$ cat config.mk
export PLATFORM = ihp-sg13g2
export DESIGN_NAME = alu_arbiter
export DESIGN_NICKNAME = d
export VERILOG_FILES = /design/src/rtl/alu_arbiter.sv
export SDC_FILE = /design/constraint.sdc
export NUM_CORES = 1
export LEC_CHECK = 0
export ABC_AREA = 1
export BUFFER_PORTS_ARGS = -buffer_cell sg13g2_buf_2
export CORE_AREA = 35 35 122 147
export CTS_CLUSTER_SIZE = 7
export DETAILED_ROUTE_END_ITERATION = 10
export DIE_AREA = 0 0 157 182
export SYNTH_ARGS = -nofsm -noshare
export SYNTH_HDL_FRONTEND = slang
export SYNTH_SLANG_ARGS = --single-unit
$ cat constraint.sdc
create_clock -name clk -period 1.9 [get_ports clk]
set_input_delay 0.285 -clock clk [delete_from_list [all_inputs] [get_ports clk]]
set_output_delay 0.285 -clock clk [all_outputs]
set_load 0.05 [all_outputs]
$ cat src/rtl/alu_arbiter.sv
// Two-requester front end for a multi-cycle ALU: round-robin grant, one op in flight,
// fixed-latency result capture and a one-cycle response strobe back to the grantee.
module alu_arbiter #(
    parameter int unsigned ALU_LAT = 2
) (
    input  logic       clk,
    input  logic       rst,
    input  logic       req0_valid,
    input  logic [2:0] req0_op,
    input  logic [7:0] req0_a,
    input  logic [7:0] req0_b,
    input  logic       req1_valid,
    input  logic [2:0] req1_op,
    input  logic [7:0] req1_a,
    input  logic [7:0] req1_b,
    output logic       req0_ready,
    output logic       req1_ready,
    output logic       alu_on,
    output logic [2:0] alu_in_sel,
    output logic [7:0] alu_num1,
    output logic [7:0] alu_num2,
    output logic [6:0] alu_out_sel,
    input  logic [7:0] alu_out,
    output logic       rsp0_valid,
    output logic       rsp1_valid,
    output logic [7:0] rsp_data,
    output logic       rsp_err,
    output logic [1:0] state
);
    localparam logic [1:0] S_IDLE = 2'b00;
    localparam logic [1:0] S_LOAD = 2'b01;
    localparam logic [1:0] S_WAIT = 2'b10;
    localparam logic [1:0] S_DONE = 2'b11;
    localparam logic [2:0] OP_ILLEGAL = 3'd7;
    localparam logic [3:0] WAIT_INIT = 4'(ALU_LAT - 1);

    logic [1:0] state_q, state_d;
    logic [3:0] cnt_q, cnt_d;
    logic       last_q, last_d;
    logic       grantee_q, grantee_d;
    logic [7:0] num1_q, num1_d, num2_q, num2_d;
    logic [6:0] sel_q, sel_d;
    logic [7:0] rsp_data_q, rsp_data_d;
    logic       rsp_err_q, rsp_err_d;

    logic       grant0, grant1, accept;
    logic [2:0] acc_op;
    logic [7:0] acc_a, acc_b;

    // last_q high means requester 1 won the previous grant, so requester 0 wins a tie.
    assign grant0     = req0_valid && (!req1_valid || last_q);
    assign grant1     = req1_valid && !grant0;
    assign req0_ready = (state_q == S_IDLE) && grant0;
    assign req1_ready = (state_q == S_IDLE) && grant1;
    assign accept     = req0_ready || req1_ready;
    assign acc_op     = grant1 ? req1_op : req0_op;
    assign acc_a      = grant1 ? req1_a  : req0_a;
    assign acc_b      = grant1 ? req1_b  : req0_b;

    always_comb begin
        state_d    = state_q;
        cnt_d      = cnt_q;
        last_d     = last_q;
        grantee_d  = grantee_q;
        num1_d     = num1_q;
        num2_d     = num2_q;
        sel_d      = sel_q;
        rsp_data_d = rsp_data_q;
        rsp_err_d  = rsp_err_q;
        case (state_q)
            S_IDLE: begin
                if (accept) begin
                    last_d    = grant1;
                    grantee_d = grant1;
                    if (acc_op == OP_ILLEGAL) begin
                        // Illegal ops bypass the ALU entirely and answer straight away.
                        state_d    = S_DONE;
                        rsp_data_d = 8'h00;
                        rsp_err_d  = 1'b1;
                    end else begin
                        state_d = S_LOAD;
                        num1_d  = acc_a;
                        num2_d  = acc_b;
                        sel_d   = 7'b1000000 >> acc_op;
                    end
                end
            end
            S_LOAD: begin
                state_d = S_WAIT;
                cnt_d   = WAIT_INIT;
            end
            S_WAIT: begin
                if (cnt_q == 4'd0) begin
                    state_d    = S_DONE;
                    rsp_data_d = alu_out;
                    rsp_err_d  = 1'b0;
                end else begin
                    cnt_d = cnt_q - 4'd1;
                end
            end
            default: state_d = S_IDLE;
        endcase
    end

    always_ff @(posedge clk or negedge rst) begin
        if (!rst) begin
            state_q    <= S_IDLE;
            cnt_q      <= 4'd0;
            last_q     <= 1'b1;
            grantee_q  <= 1'b0;
            num1_q     <= 8'h00;
            num2_q     <= 8'h00;
            sel_q      <= 7'd0;
            rsp_data_q <= 8'h00;
            rsp_err_q  <= 1'b0;
        end else begin
            state_q    <= state_d;
            cnt_q      <= cnt_d;
            last_q     <= last_d;
            grantee_q  <= grantee_d;
            num1_q     <= num1_d;
            num2_q     <= num2_d;
            sel_q      <= sel_d;
            rsp_data_q <= rsp_data_d;
            rsp_err_q  <= rsp_err_d;
        end
    end

    assign alu_on      = (state_q != S_IDLE);
    assign alu_in_sel  = (state_q == S_IDLE) ? 3'b001 :
                         (state_q == S_LOAD) ? 3'b010 : 3'b100;
    assign alu_num1    = num1_q;
    assign alu_num2    = num2_q;
    assign alu_out_sel = sel_q;
    assign rsp0_valid  = (state_q == S_DONE) && !grantee_q;
    assign rsp1_valid  = (state_q == S_DONE) && grantee_q;
    assign rsp_data    = rsp_data_q;
    assign rsp_err     = rsp_err_q;
    assign state       = state_q;
endmodule

==> flow_metrics.py, run 1 <==
metrics = {
    "clock_tree": {
        "cts_setup_buffers": 0,
        "root_buffer": "buf_4",
        "cts_htree_levels": 3,
        "cts_resized": 0,
        "clkLatencyLatePin_ns": 0.23,
        "clockBufferDepth": 2,
        "cts_tree": "done",
        "cts_buffers": 9,
        "clkSlewWorstSetupHoldPaths_ns": 0.04,
        "hold_buffers": 0,
        "cts_sinks": 40,
    },
    "timing": {
        "finalCriticalPeriod_ns": 1.30,
        "skew_ns": 0.00446,
        "maxSlewHeadroom_pct": 90.5,
        "hold_violations": 0,
        "drv_fanout": 0,
        "timing.final.crit_share_pct": 68.3,
        "fmax_mhz": 771,
        "rsz0062_at_grt": "no",
        "setup_viol": 0,
        "tns_ns": 0,
        "tightest_slew_ns": 0.239,
        "drv_slew": 0,
    },
    "detailed_routing": {
        "drtPass1Iterations": 4,
        "wirelength_um": 9120,
        "drc": 0,
        "ant_nets": 0,
        "vias": 1713,
        "drtIter0Drc": 55,
        "via_per_inst": 5.14,
        "detail_route.wl_per_cell_um": 27.4,
    },
    "pwr": {
        "leakagePower_uw": 0.316,
        "internal_power_uw": 2320,
        "peakVddDrop_mv": 5.24,
        "p_sw_uw": 1500,
        "seqPwrFrac_pct": 47.2,
        "comb_power_share_pct": 43.6,
        "swShare_pct": 39.3,
        "p_clk_share_pct": 9.2,
        "p_per_area_nw_per_um2": 851,
    },
    "critical_path": {
        "cp.required_ns": 1.99,
        "startpoint_type": "flop",
        "critical_path_class": "flop to flop",
        "r2r_slack_ns": 0.60,
        "cp_max_fo": 8,
        "arrival_ns": 1.39,
        "crit_path_end_kind": "flop",
        "r2r_end": "alu_num1[0]$_DFFE_PN0P_",
        "rr_startpoint": "last_q$_DFFE_PN1P_",
        "rr_worst_depth": 8,
    },
    "placed_design": {
        "dp_hpwl_um": 7830,
        "numPortBuffers": 91,
        "place.gp.congestion": 0.556,
    },
    "worst_hold_path": {
        "hold_class": "primary input to flop",
        "worst_hold_path.num_cells": 3,
        "hold_end": "rsp_data[5]$_DFFE_PN0P_",
        "hold_start": "alu_out[5]",
    },
    "synth": {
        "synth_comb_area_leader": "simple AND/OR/NAND/NOR gates",
        "synth_top_cell_area_share_pct": 56.2,
        "synth_compound_area_share_pct": 12.2,
        "synthTopCellsByArea": "dfrbpq_1 56%, nand2_1 12%, o21ai_1 10%, nand2b_1 4.4%, nand3_1 3.6%",
        "ys.flop_type": "dfrbpq_1",
        "synthMuxAreaShare_pct": 0,
        "synth_simple_gate_area_share_pct": 24.9,
        "synth-warning-count": 1,
        "yosysUniqueCellTypes": 19,
        "synth_seq_cells": 40,
        "yosysTopAreaCell": "dfrbpq_1",
        "syn_inst": 222,
        "synthXorXnorAreaFrac_pct": 0,
        "synthesis.area_um2": 3490,
        "synth_nets": 272,
        "yosysMostFrequentCell": "nand2_1",
        "synthTopCellsByCount": "57 x nand2_1, 40 x dfrbpq_1, 40 x o21ai_1, 19 x inv_1, 17 x nand2b_1",
        "yosysSeqAreaShare_pct": 56.2,
        "synth_area_per_cell_um2": 15.7,
    },
    "final_layout": {
        "final_nets": 385,
        "fin_util_pct": 48.8,
        "syn_to_final_growth_pct": 28.7,
        "seq_area_um2": 1960,
        "multi_input_area_um2": 1300,
        "antenna_cells": 0,
        "fillerInstances": 562,
        "drive_gt1_share_pct": 32.4,
    },
    "floorplanning": {
        "tapCellCount": 0,
        "std_cell_rows": 28,
        "die_y_um": 182,
        "core_area_um2": 9200,
        "num_io_pins": 92,
        "fp.dieW_um": 157,
        "initial_core_util_pct": 37.9,
        "die_area_um2": 28600,
    },
    "global_routing": {
        "antenna_found_initial": 0,
        "grt_max_degree": 9,
        "gr-usage-all-layers_pct": 4.35,
        "grt_pass1_wl_um": 13000,
        "grt-ovfl-total": 0,
        "first_global_vias": 1787,
    },
    "run": {
        "maxCapViolations": 0,
    },
    "run_status": {
        "status": "finished, final reports clean",
    },
}
worst max-delay path by stage:
stage / startpoint / endpoint / slack [ns] / cells after the start
2_1_floorplan: state[0]$_DFFE_PN0P_ / alu_num1[0]$_DFFE_PN0P_ / 0.15 / 9
3_3_place_gp: req0_valid / alu_num1[0]$_DFFE_PN0P_ / 0.47 / 10
3_5_place_dp: req0_valid / alu_num1[0]$_DFFE_PN0P_ / 0.40 / 10
4_1_cts: last_q$_DFFE_PN1P_ / alu_num1[0]$_DFFE_PN0P_ / 0.59 / 9
5_1_grt: last_q$_DFFE_PN1P_ / alu_num1[0]$_DFFE_PN0P_ / 0.39 / 8
6_report: last_q$_DFFE_PN1P_ / alu_num1[0]$_DFFE_PN0P_ / 0.60 / 8
through the flow:
step | hold slack (ns) | cells | total power [uW] | area, um^2 | worst slack, ns
final | 0.231 | 333 | 3820 | 4490 | 0.602
after CTS | 0.218 | 333 | 3880 | 4490 | 0.590
after global routing | 0.201 | 333 | 4060 | 4490 | 0.387
after detailed placement | 0.275 | 324 | 3520 | 4360 | 0.403
after floorplan | 0.264 | 222 | 3000 | 3490 | 0.149
after global placement | 0.276 | 324 | 3510 | 4360 | 0.465
power by group through the flow:
stage	combinational (uW)	sequential [uW]	clock, uW
6_report	1660	1800	350
5_1_grt	1830	1830	396
4_1_cts	1710	1810	366
3_5_place_dp	1700	1820	0
3_3_place_gp	1690	1810	0
2_1_floorplan	671	2330	0
worst max-delay path, stage by stage, from the launching register on:
cell and delay (ns):
dfrbpq_1 0.19, o21ai_1 0.19, nand2_1 0.11, nand2_1 0.09
nand3_1 0.15, nand2_2 0.12, buf_1 0.18, nand2_1 0.08
o21ai_1 0.05
kinds of logic (layout without fill, tap and decap cells):
logic type,after synthesis,count (layout)
compound gates,46,46
buf+inv,29,140
flops,40,40
simple gates,107,107
registers in the layout (all words and copies together), names as in the netlist, 2 cells and up:
register / cells
alu_out_sel: 7
rsp_data: 8
alu_num2: 8
state: 2
alu_num1: 8
cnt_q: 4
cell type report:
type                            instances  share of cell area [%]
Inverter                               19                    2.30
Clock buffer                            9                    2.91
Multi-Input combinational cell        153                    29.0
Sequential cell                        40                    43.7
Timing Repair Buffer                  112                    22.2
metal layers:
| layer | GRT usage (%) | share of wire, % | wire [um] | up-vias |
|---|---|---|---|---|
| Metal1 | - | - | - | 974 |
| Metal2 | 10.1 | 52 | 4750 | 729 |
| Metal3 | 7.48 | 47 | 4330 | 10 |
| Metal4 | 0 | 0.37 | 34 | 0 |
| Metal5 | 0 | 0 | 0 | - |
cells in the final DEF, fill, tap and decap left out:
cell type	count
and3_1	1
nand3b_1	1
nor2_1	6
buf_2	91
a21oi_2	1
nand2b_1	17
buf_4	9
nand2_2	3
buf_8	1
a21oi_1	4
nand2_1	57
a22oi_1	1
inv_1	19
nand3_1	14
dfrbpq_1	40
nor3_1	5
buf_1	20
o21ai_1	40
nor2_2	3
Note: power is estimated with default switching activity, not from simulation.
==> run 2: changes to the inputs <==
--- a/config.mk
+++ b/config.mk
@@ -11,6 +11,7 @@
 export CTS_CLUSTER_SIZE = 7
 export DETAILED_ROUTE_END_ITERATION = 10
 export DIE_AREA = 0 0 157 182
+export PLACE_DENSITY = 0.67
 export SYNTH_ARGS = -nofsm -noshare
 export SYNTH_HDL_FRONTEND = slang
 export SYNTH_SLANG_ARGS = --single-unit
==> constraint.sdc (replaced) <==
create_clock -name clk -period 1.15 [get_ports clk]
set_input_delay 0.1725 -clock clk [delete_from_list [all_inputs] [get_ports clk]]
set_output_delay 0.1725 -clock clk [all_outputs]
set_load 0.05 [all_outputs]
==> run 2 against run 1 <==
Worst hold slack got worse by 0.11 ns. Sequential share of layout area fell by 3.5 points. Largest cell class unchanged. Register-to-register slack got worse by 0.59 ns. Largest power group is now combinational cells.
==> flow_metrics.py, run 2 (synthesized netlist as in run 1, its figures left out) <==
metrics = {
    "run_status": {
        "status": "finished, final reports clean",
    },
    "pwr": {
        "p_sw_uw": 2660,
        "p_per_area_nw_per_um2": 1390,
        "swShare_pct": 39.1,
        "internal_power_uw": 4130,
        "leakagePower_uw": 0.294,
        "p_clk_share_pct": 10.0,
        "comb_power_share_pct": 45.5,
        "seqPwrFrac_pct": 44.5,
        "peakVddDrop_mv": 15.0,
    },
    "run": {
        "maxCapViolations": 0,
    },
    "detailed_routing": {
        "via_per_inst": 4.89,
        "routed-wl-metal3_um": 5170,
        "detail_route.wl_per_cell_um": 26.1,
        "vias": 1776,
        "drtIter0Drc": 66,
        "ant_nets": 0,
        "drc": 0,
        "drtPass1Iterations": 4,
        "wirelength_um": 9470,
        "wl_metal2_um": 4260,
        "route.metal4.wl_um": 46,
    },
    "final_layout": {
        "finalNonFillerCells": 363,
        "syn_to_final_growth_pct": 40.3,
        "final_nets": 408,
        "drive_gt1_share_pct": 41.6,
        "layout_commonest_cell": "buf_2",
        "fillerInstances": 551,
        "antenna_cells": 0,
        "layout_common_cells": "97 x buf_2, 40 x o21ai_1, 39 x buf_1",
    },
    "global_routing": {
        "first_global_vias": 1909,
        "grt_max_degree": 9,
        "gr-usage-all-layers_pct": 4.42,
        "antenna_found_initial": 0,
        "grt-ovfl-total": 0,
        "grt_pass1_wl_um": 13400,
    },
    "worst_hold_path": {
        "worst_hold_path.num_cells": 3,
        "hold_class": "primary input to flop",
        "hold_start": "alu_out[0]",
        "hold_end": "rsp_data[0]$_DFFE_PN0P_",
    },
    "critical_path": {
        "rr_worst_depth": 8,
        "rr_startpoint": "last_q$_DFFE_PN1P_",
        "arrival_ns": 1.24,
        "crit_path_end_kind": "flop",
        "startpoint_type": "flop",
        "r2r_end": "alu_num1[3]$_DFFE_PN0P_",
        "critical_path_class": "flop to flop",
        "cp.required_ns": 1.25,
        "cp_max_fo": 8,
        "r2r_slack_ns": 0.009,
    },
    "timing": {
        "drv_fanout": 0,
        "hold_slack_ns": 0.116,
        "fmax_mhz": 876,
        "finalCriticalPeriod_ns": 1.14,
        "setup_viol": 0,
        "timing.final.crit_share_pct": 99.3,
        "tightest_slew_ns": 0.223,
        "rsz0062_at_grt": "yes",
        "drv_slew": 0,
        "maxSlewHeadroom_pct": 91.1,
        "hold_violations": 0,
        "skew_ns": 0.00220,
    },
    "floorplanning": {
        "initial_core_util_pct": 37.9,
        "num_io_pins": 92,
        "die_y_um": 182,
        "tapCellCount": 0,
        "core_area_um2": 9200,
        "fp.dieW_um": 157,
        "die_area_um2": 28600,
        "std_cell_rows": 28,
    },
    "clock_tree": {
        "hold_buffers": 0,
        "root_buffer": "buf_4",
        "clkLatencyLatePin_ns": 0.23,
        "cts_tree": "done",
        "cts_buffers": 9,
        "clockBufferDepth": 2,
        "cts_sinks": 40,
        "clkSlewWorstSetupHoldPaths_ns": 0.04,
        "cts_htree_levels": 3,
    },
    "placed_design": {
        "place.gp.congestion": 0.570,
        "numPortBuffers": 91,
        "dp_cells": 342,
        "dp_hpwl_um": 8140,
    },
}
## run 2: changes by cell type in the layout (fill, tap and decap cells not counted), sizes merged
cell / before / now
buf: 121 / 151
## run 2: per-stage QoR
stage               total power, uW  instance area (um^2)  TNS, ns  util, %  setup slack, ns
detailed placement             6010                  4560    -1.53     49.6          -0.0743
global route                   7200                  4890    -2.05     53.2          -0.0915
finish                         6790                  4890        0     53.2          0.00858
global placement               5960                  4560   -0.273     49.6          -0.0275
CTS                            6710                  4760        0     51.8          0.00748
floorplan                      5100                  3590    -6.09        -           -0.293
## run 2: power groups by stage
stage	sequential (uW)	combinational [uW]	clock, uW
floorplan	3880	1220	0
global placement	3020	2930	0
detailed placement	3030	2980	0
CTS	3010	3000	697
global route	3070	3370	764
finish	3020	3090	679
## run 2: what timing repair did
action | in CTS | in global routing
setup buffers | 2 | 3
endpoints found under the setup margin | 12 | 34
hold endpoints to repair | 0 | 0
pin swaps | 3 | 3
resized for setup | 1 | 24
## run 2: per-layer routing
| metal | up-vias | share of wire [%] | track usage (%) |
|---|---|---|---|
| Metal1 | 1028 | - | - |
| Metal2 | 737 | 45 | 8.80 |
| Metal3 | 11 | 55 | 8.82 |
| Metal4 | 0 | 0.49 | 0 |
| Metal5 | - | 0 | 0 |
## run 2: critical path, cell delays in order (launching register included)
cell and delay (ns):
dfrbpq_2 0.19, o21ai_1 0.16, nand2_1 0.13, nand2_2 0.05, nand3_1 0.12, nand2_2 0.11, buf_2 0.16, nand2_2 0.06
o21ai_1 0.04
## run 2: how the worst max path moves through the flow
stage	start	endpoint	depth (start not counted)
5_1_grt	last_q$_DFFE_PN1P_	alu_num2[4]$_DFFE_PN0P_	8
4_1_cts	last_q$_DFFE_PN1P_	req1_ready	5
6_report	last_q$_DFFE_PN1P_	alu_num1[3]$_DFFE_PN0P_	8
3_3_place_gp	req0_valid	rsp_data[6]$_DFFE_PN0P_	12
2_1_floorplan	state[0]$_DFFE_PN0P_	alu_num1[0]$_DFFE_PN0P_	10
3_5_place_dp	req0_valid	rsp_err$_DFFE_PN0P_	12
## run 2: cell type report
| class | instances | area [um^2] | share of cell area, % |
|---|---|---|---|
| Clock buffer | 16 | 181 | 3.71 |
| Inverter | 19 | 112 | 2.30 |
| Multi-Input combinational cell | 153 | 1400 | 28.6 |
| Sequential cell | 40 | 1970 | 40.2 |
| Timing Repair Buffer | 135 | 1240 | 25.3 |
==> run 3: changes to the inputs <==
--- a/config.mk
+++ b/config.mk
@@ -11,7 +11,7 @@
 export CTS_CLUSTER_SIZE = 7
 export DETAILED_ROUTE_END_ITERATION = 10
 export DIE_AREA = 0 0 157 182
-export PLACE_DENSITY = 0.67
+export PLACE_DENSITY = 0.79
 export SYNTH_ARGS = -nofsm -noshare
 export SYNTH_HDL_FRONTEND = slang
 export SYNTH_SLANG_ARGS = --single-unit
==> run 3 against run 2 <==
The run now ends with setup timing unresolved. Wire length rose by 7.3%. Global-route usage increased by 0.072 points. Cell count up 1.9%. Design area is 5.9% higher. Non-clock buffer count up 7. Power rose by 6.1%. Sequential cell count is the same. Clock skew is 0.0039 ns higher. Register-to-register slack lost 0.09 ns. Worst hold slack gained 0.0019 ns. Sequential power barely moved. Sequential share of layout area decreased by 2.2 points. Highest routed layer unchanged.
==> flow_metrics.py, run 3 (synthesized netlist as in run 1, its figures left out) <==
metrics = {
    "run_status": {
        "status": "finished with violations",
        "violations": "setup timing",
    },
    "critical_path": {
        "crit_path_end_kind": "flop",
        "cp_max_fo": 8,
        "startpoint_type": "flop",
        "cpMostUsedCell": "nand2_2",
        "slowest_delay_ns": 0.21,
        "slowest_stage": "o21ai_1",
        "cp.required_ns": 1.26,
        "critical_path_class": "flop to flop",
        "path_cells": "o21ai_1 > nand2_1 > nand2_2 > nand3_1 > buf_1 > nand2_2 > nand2_2 > buf_8 > nand2_2 > nand2_2",
        "arrival_ns": 1.35,
    },
    "global_routing": {
        "first_global_vias": 1868,
        "grt_max_degree": 9,
        "antenna_found_initial": 0,
        "gr-usage-all-layers_pct": 4.49,
        "grt-ovfl-total": 0,
        "grt_pass1_wl_um": 13500,
    },
    "final_layout": {
        "layout_commonest_cell": "buf_2",
        "seq_area_um2": 1970,
        "design_area_um2": 5180,
        "layout_common_cells": "97 x buf_2, 41 x nand2_2, 40 x o21ai_1, 40 x buf_1, 37 x dfrbpq_1",
        "syn_to_final_growth_pct": 48.5,
        "final_nets": 415,
        "antenna_cells": 0,
        "multi_input_area_um2": 1460,
        "fillerInstances": 502,
        "drive_gt1_share_pct": 47.0,
    },
    "pwr": {
        "comb_power_share_pct": 48.4,
        "seqPwrFrac_pct": 42.3,
        "peakVddDrop_mv": 13.3,
        "leakagePower_uw": 0.289,
        "p_per_area_nw_per_um2": 1390,
        "p_clk_share_pct": 9.4,
        "internal_power_uw": 4400,
        "power_uw": 7210,
        "swShare_pct": 39.0,
        "p_sw_uw": 2810,
    },
    "placed_design": {
        "pre_cts_slack_ns": -0.0901,
        "dp_hpwl_um": 8200,
        "numPortBuffers": 91,
        "place.gp.congestion": 0.555,
        "dpl-instance-area_um2": 4610,
    },
    "timing": {
        "tightest_slew_ns": 0.242,
        "drv_fanout": 0,
        "tns_ns": -1.56,
        "drv_slew": 0,
        "maxSlewHeadroom_pct": 90.4,
        "rsz0062_at_grt": "yes",
        "fmax_mhz": 811,
        "hold_violations": 0,
        "finalCriticalPeriod_ns": 1.23,
        "setup_slack_ns": -0.0835,
        "setup_viol": 29,
        "skew_ns": 0.00609,
        "timing.final.crit_share_pct": 107,
    },
    "floorplanning": {
        "die_y_um": 182,
        "num_io_pins": 92,
        "die_area_um2": 28600,
        "core_area_um2": 9200,
        "initial_core_util_pct": 37.9,
        "tapCellCount": 0,
        "std_cell_rows": 28,
        "fp.dieW_um": 157,
    },
    "worst_hold_path": {
        "hold_class": "primary input to flop",
    },
    "detailed_routing": {
        "routed-wl-metal3_um": 4780,
        "drtPass1Iterations": 4,
        "ant_nets": 0,
        "route.metal4.wl_um": 116,
        "vias": 1915,
        "drc": 0,
        "top_layer": "Metal4",
        "wirelength_um": 10200,
        "detail_route.wl_per_cell_um": 27.5,
        "via_per_inst": 5.18,
        "wl_metal2_um": 5270,
        "drtIter0Drc": 69,
    },
    "clock_tree": {
        "cts_buffers": 9,
        "clkSlewWorstSetupHoldPaths_ns": 0.04,
        "cts_sinks": 40,
        "root_buffer": "buf_4",
        "hold_buffers": 0,
        "clockBufferDepth": 2,
        "cts_htree_levels": 3,
        "cts_tree": "done",
        "clkLatencyLatePin_ns": 0.23,
    },
    "run": {
        "maxCapViolations": 0,
    },
}
-- run 3: cell count changes in the layout (fill, tap and decap cells not counted), moves of 3 or more --
cell,previous run,this run
buf_8,4,8
buf_16,0,3
nand2_1,33,19
nand2_2,27,41
-- run 3: layout make-up --
| cell class | count | area share, % |
|---|---|---|
| flip-flops and latches | 40 | 37.9 |
| multi-input cells | 153 | 28.2 |
| repair buffers | 142 | 28.2 |
| clock buffers | 16 | 3.50 |
| inverters | 19 | 2.17 |
-- run 3: critical path, delay by kind of cell, from the launching register on --
kind | cells | cell delay, ns
AND/OR/NAND/NOR | 7 | 0.50
flip-flops | 1 | 0.20
buffers and inverters | 2 | 0.22
AO/OA/AOI/OAI | 1 | 0.21
-- run 3: repair_timing --
item	in CTS	in global routing
pin swaps	3	8
setup endpoints to repair	26	32
setup buffers	1	9
resized for setup	8	47
-- run 3: path summary, 6_finish.rpt --
kind	cells past startpoint	end	startpoint	slack [ns]
min in group asynchronous	1	rsp_data[7]$_DFFE_PN0P_	rst	0.19
setup reg to reg	10	rsp_data[4]$_DFFE_PN0P_	last_q$_DFFE_PN1P_	-0.08
hold / removal	3	rsp_data[7]$_DFFE_PN0P_	alu_out[7]	0.12
setup / recovery	10	rsp_data[4]$_DFFE_PN0P_	last_q$_DFFE_PN1P_	-0.08
hold reg to reg	2	alu_out_sel[2]$_DFFE_PN0P_	alu_out_sel[2]$_DFFE_PN0P_	0.29
max in group asynchronous	3	alu_num1[0]$_DFFE_PN0P_	rst	0.63
-- run 3: metal layers --
| metal | global-route usage (%) | vias to the layer above |
|---|---|---|
| Metal1 | - | 1049 |
| Metal2 | 10.2 | 830 |
| Metal3 | 7.97 | 36 |
| Metal4 | 0 | 0 |
| Metal5 | 0 | - |
-- run 3: power by group through the flow --
stage	clock network (uW)	registers, uW	logic (uW)
after floorplan	0	3880	1220
after global placement	0	3030	3000
after detailed placement	0	3030	3060
after CTS	696	3030	3090
after global routing	750	3100	3740
final	674	3050	3490
-- run 3: metrics by stage --
step	std cells	utilization (%)	hold slack, ns
after detailed placement	344	50.2	0.281
final	370	56.3	0.118
after global placement	344	50.2	0.274
after global routing	370	56.3	0.102
after CTS	361	52.5	0.104
after floorplan	222	-	0.264
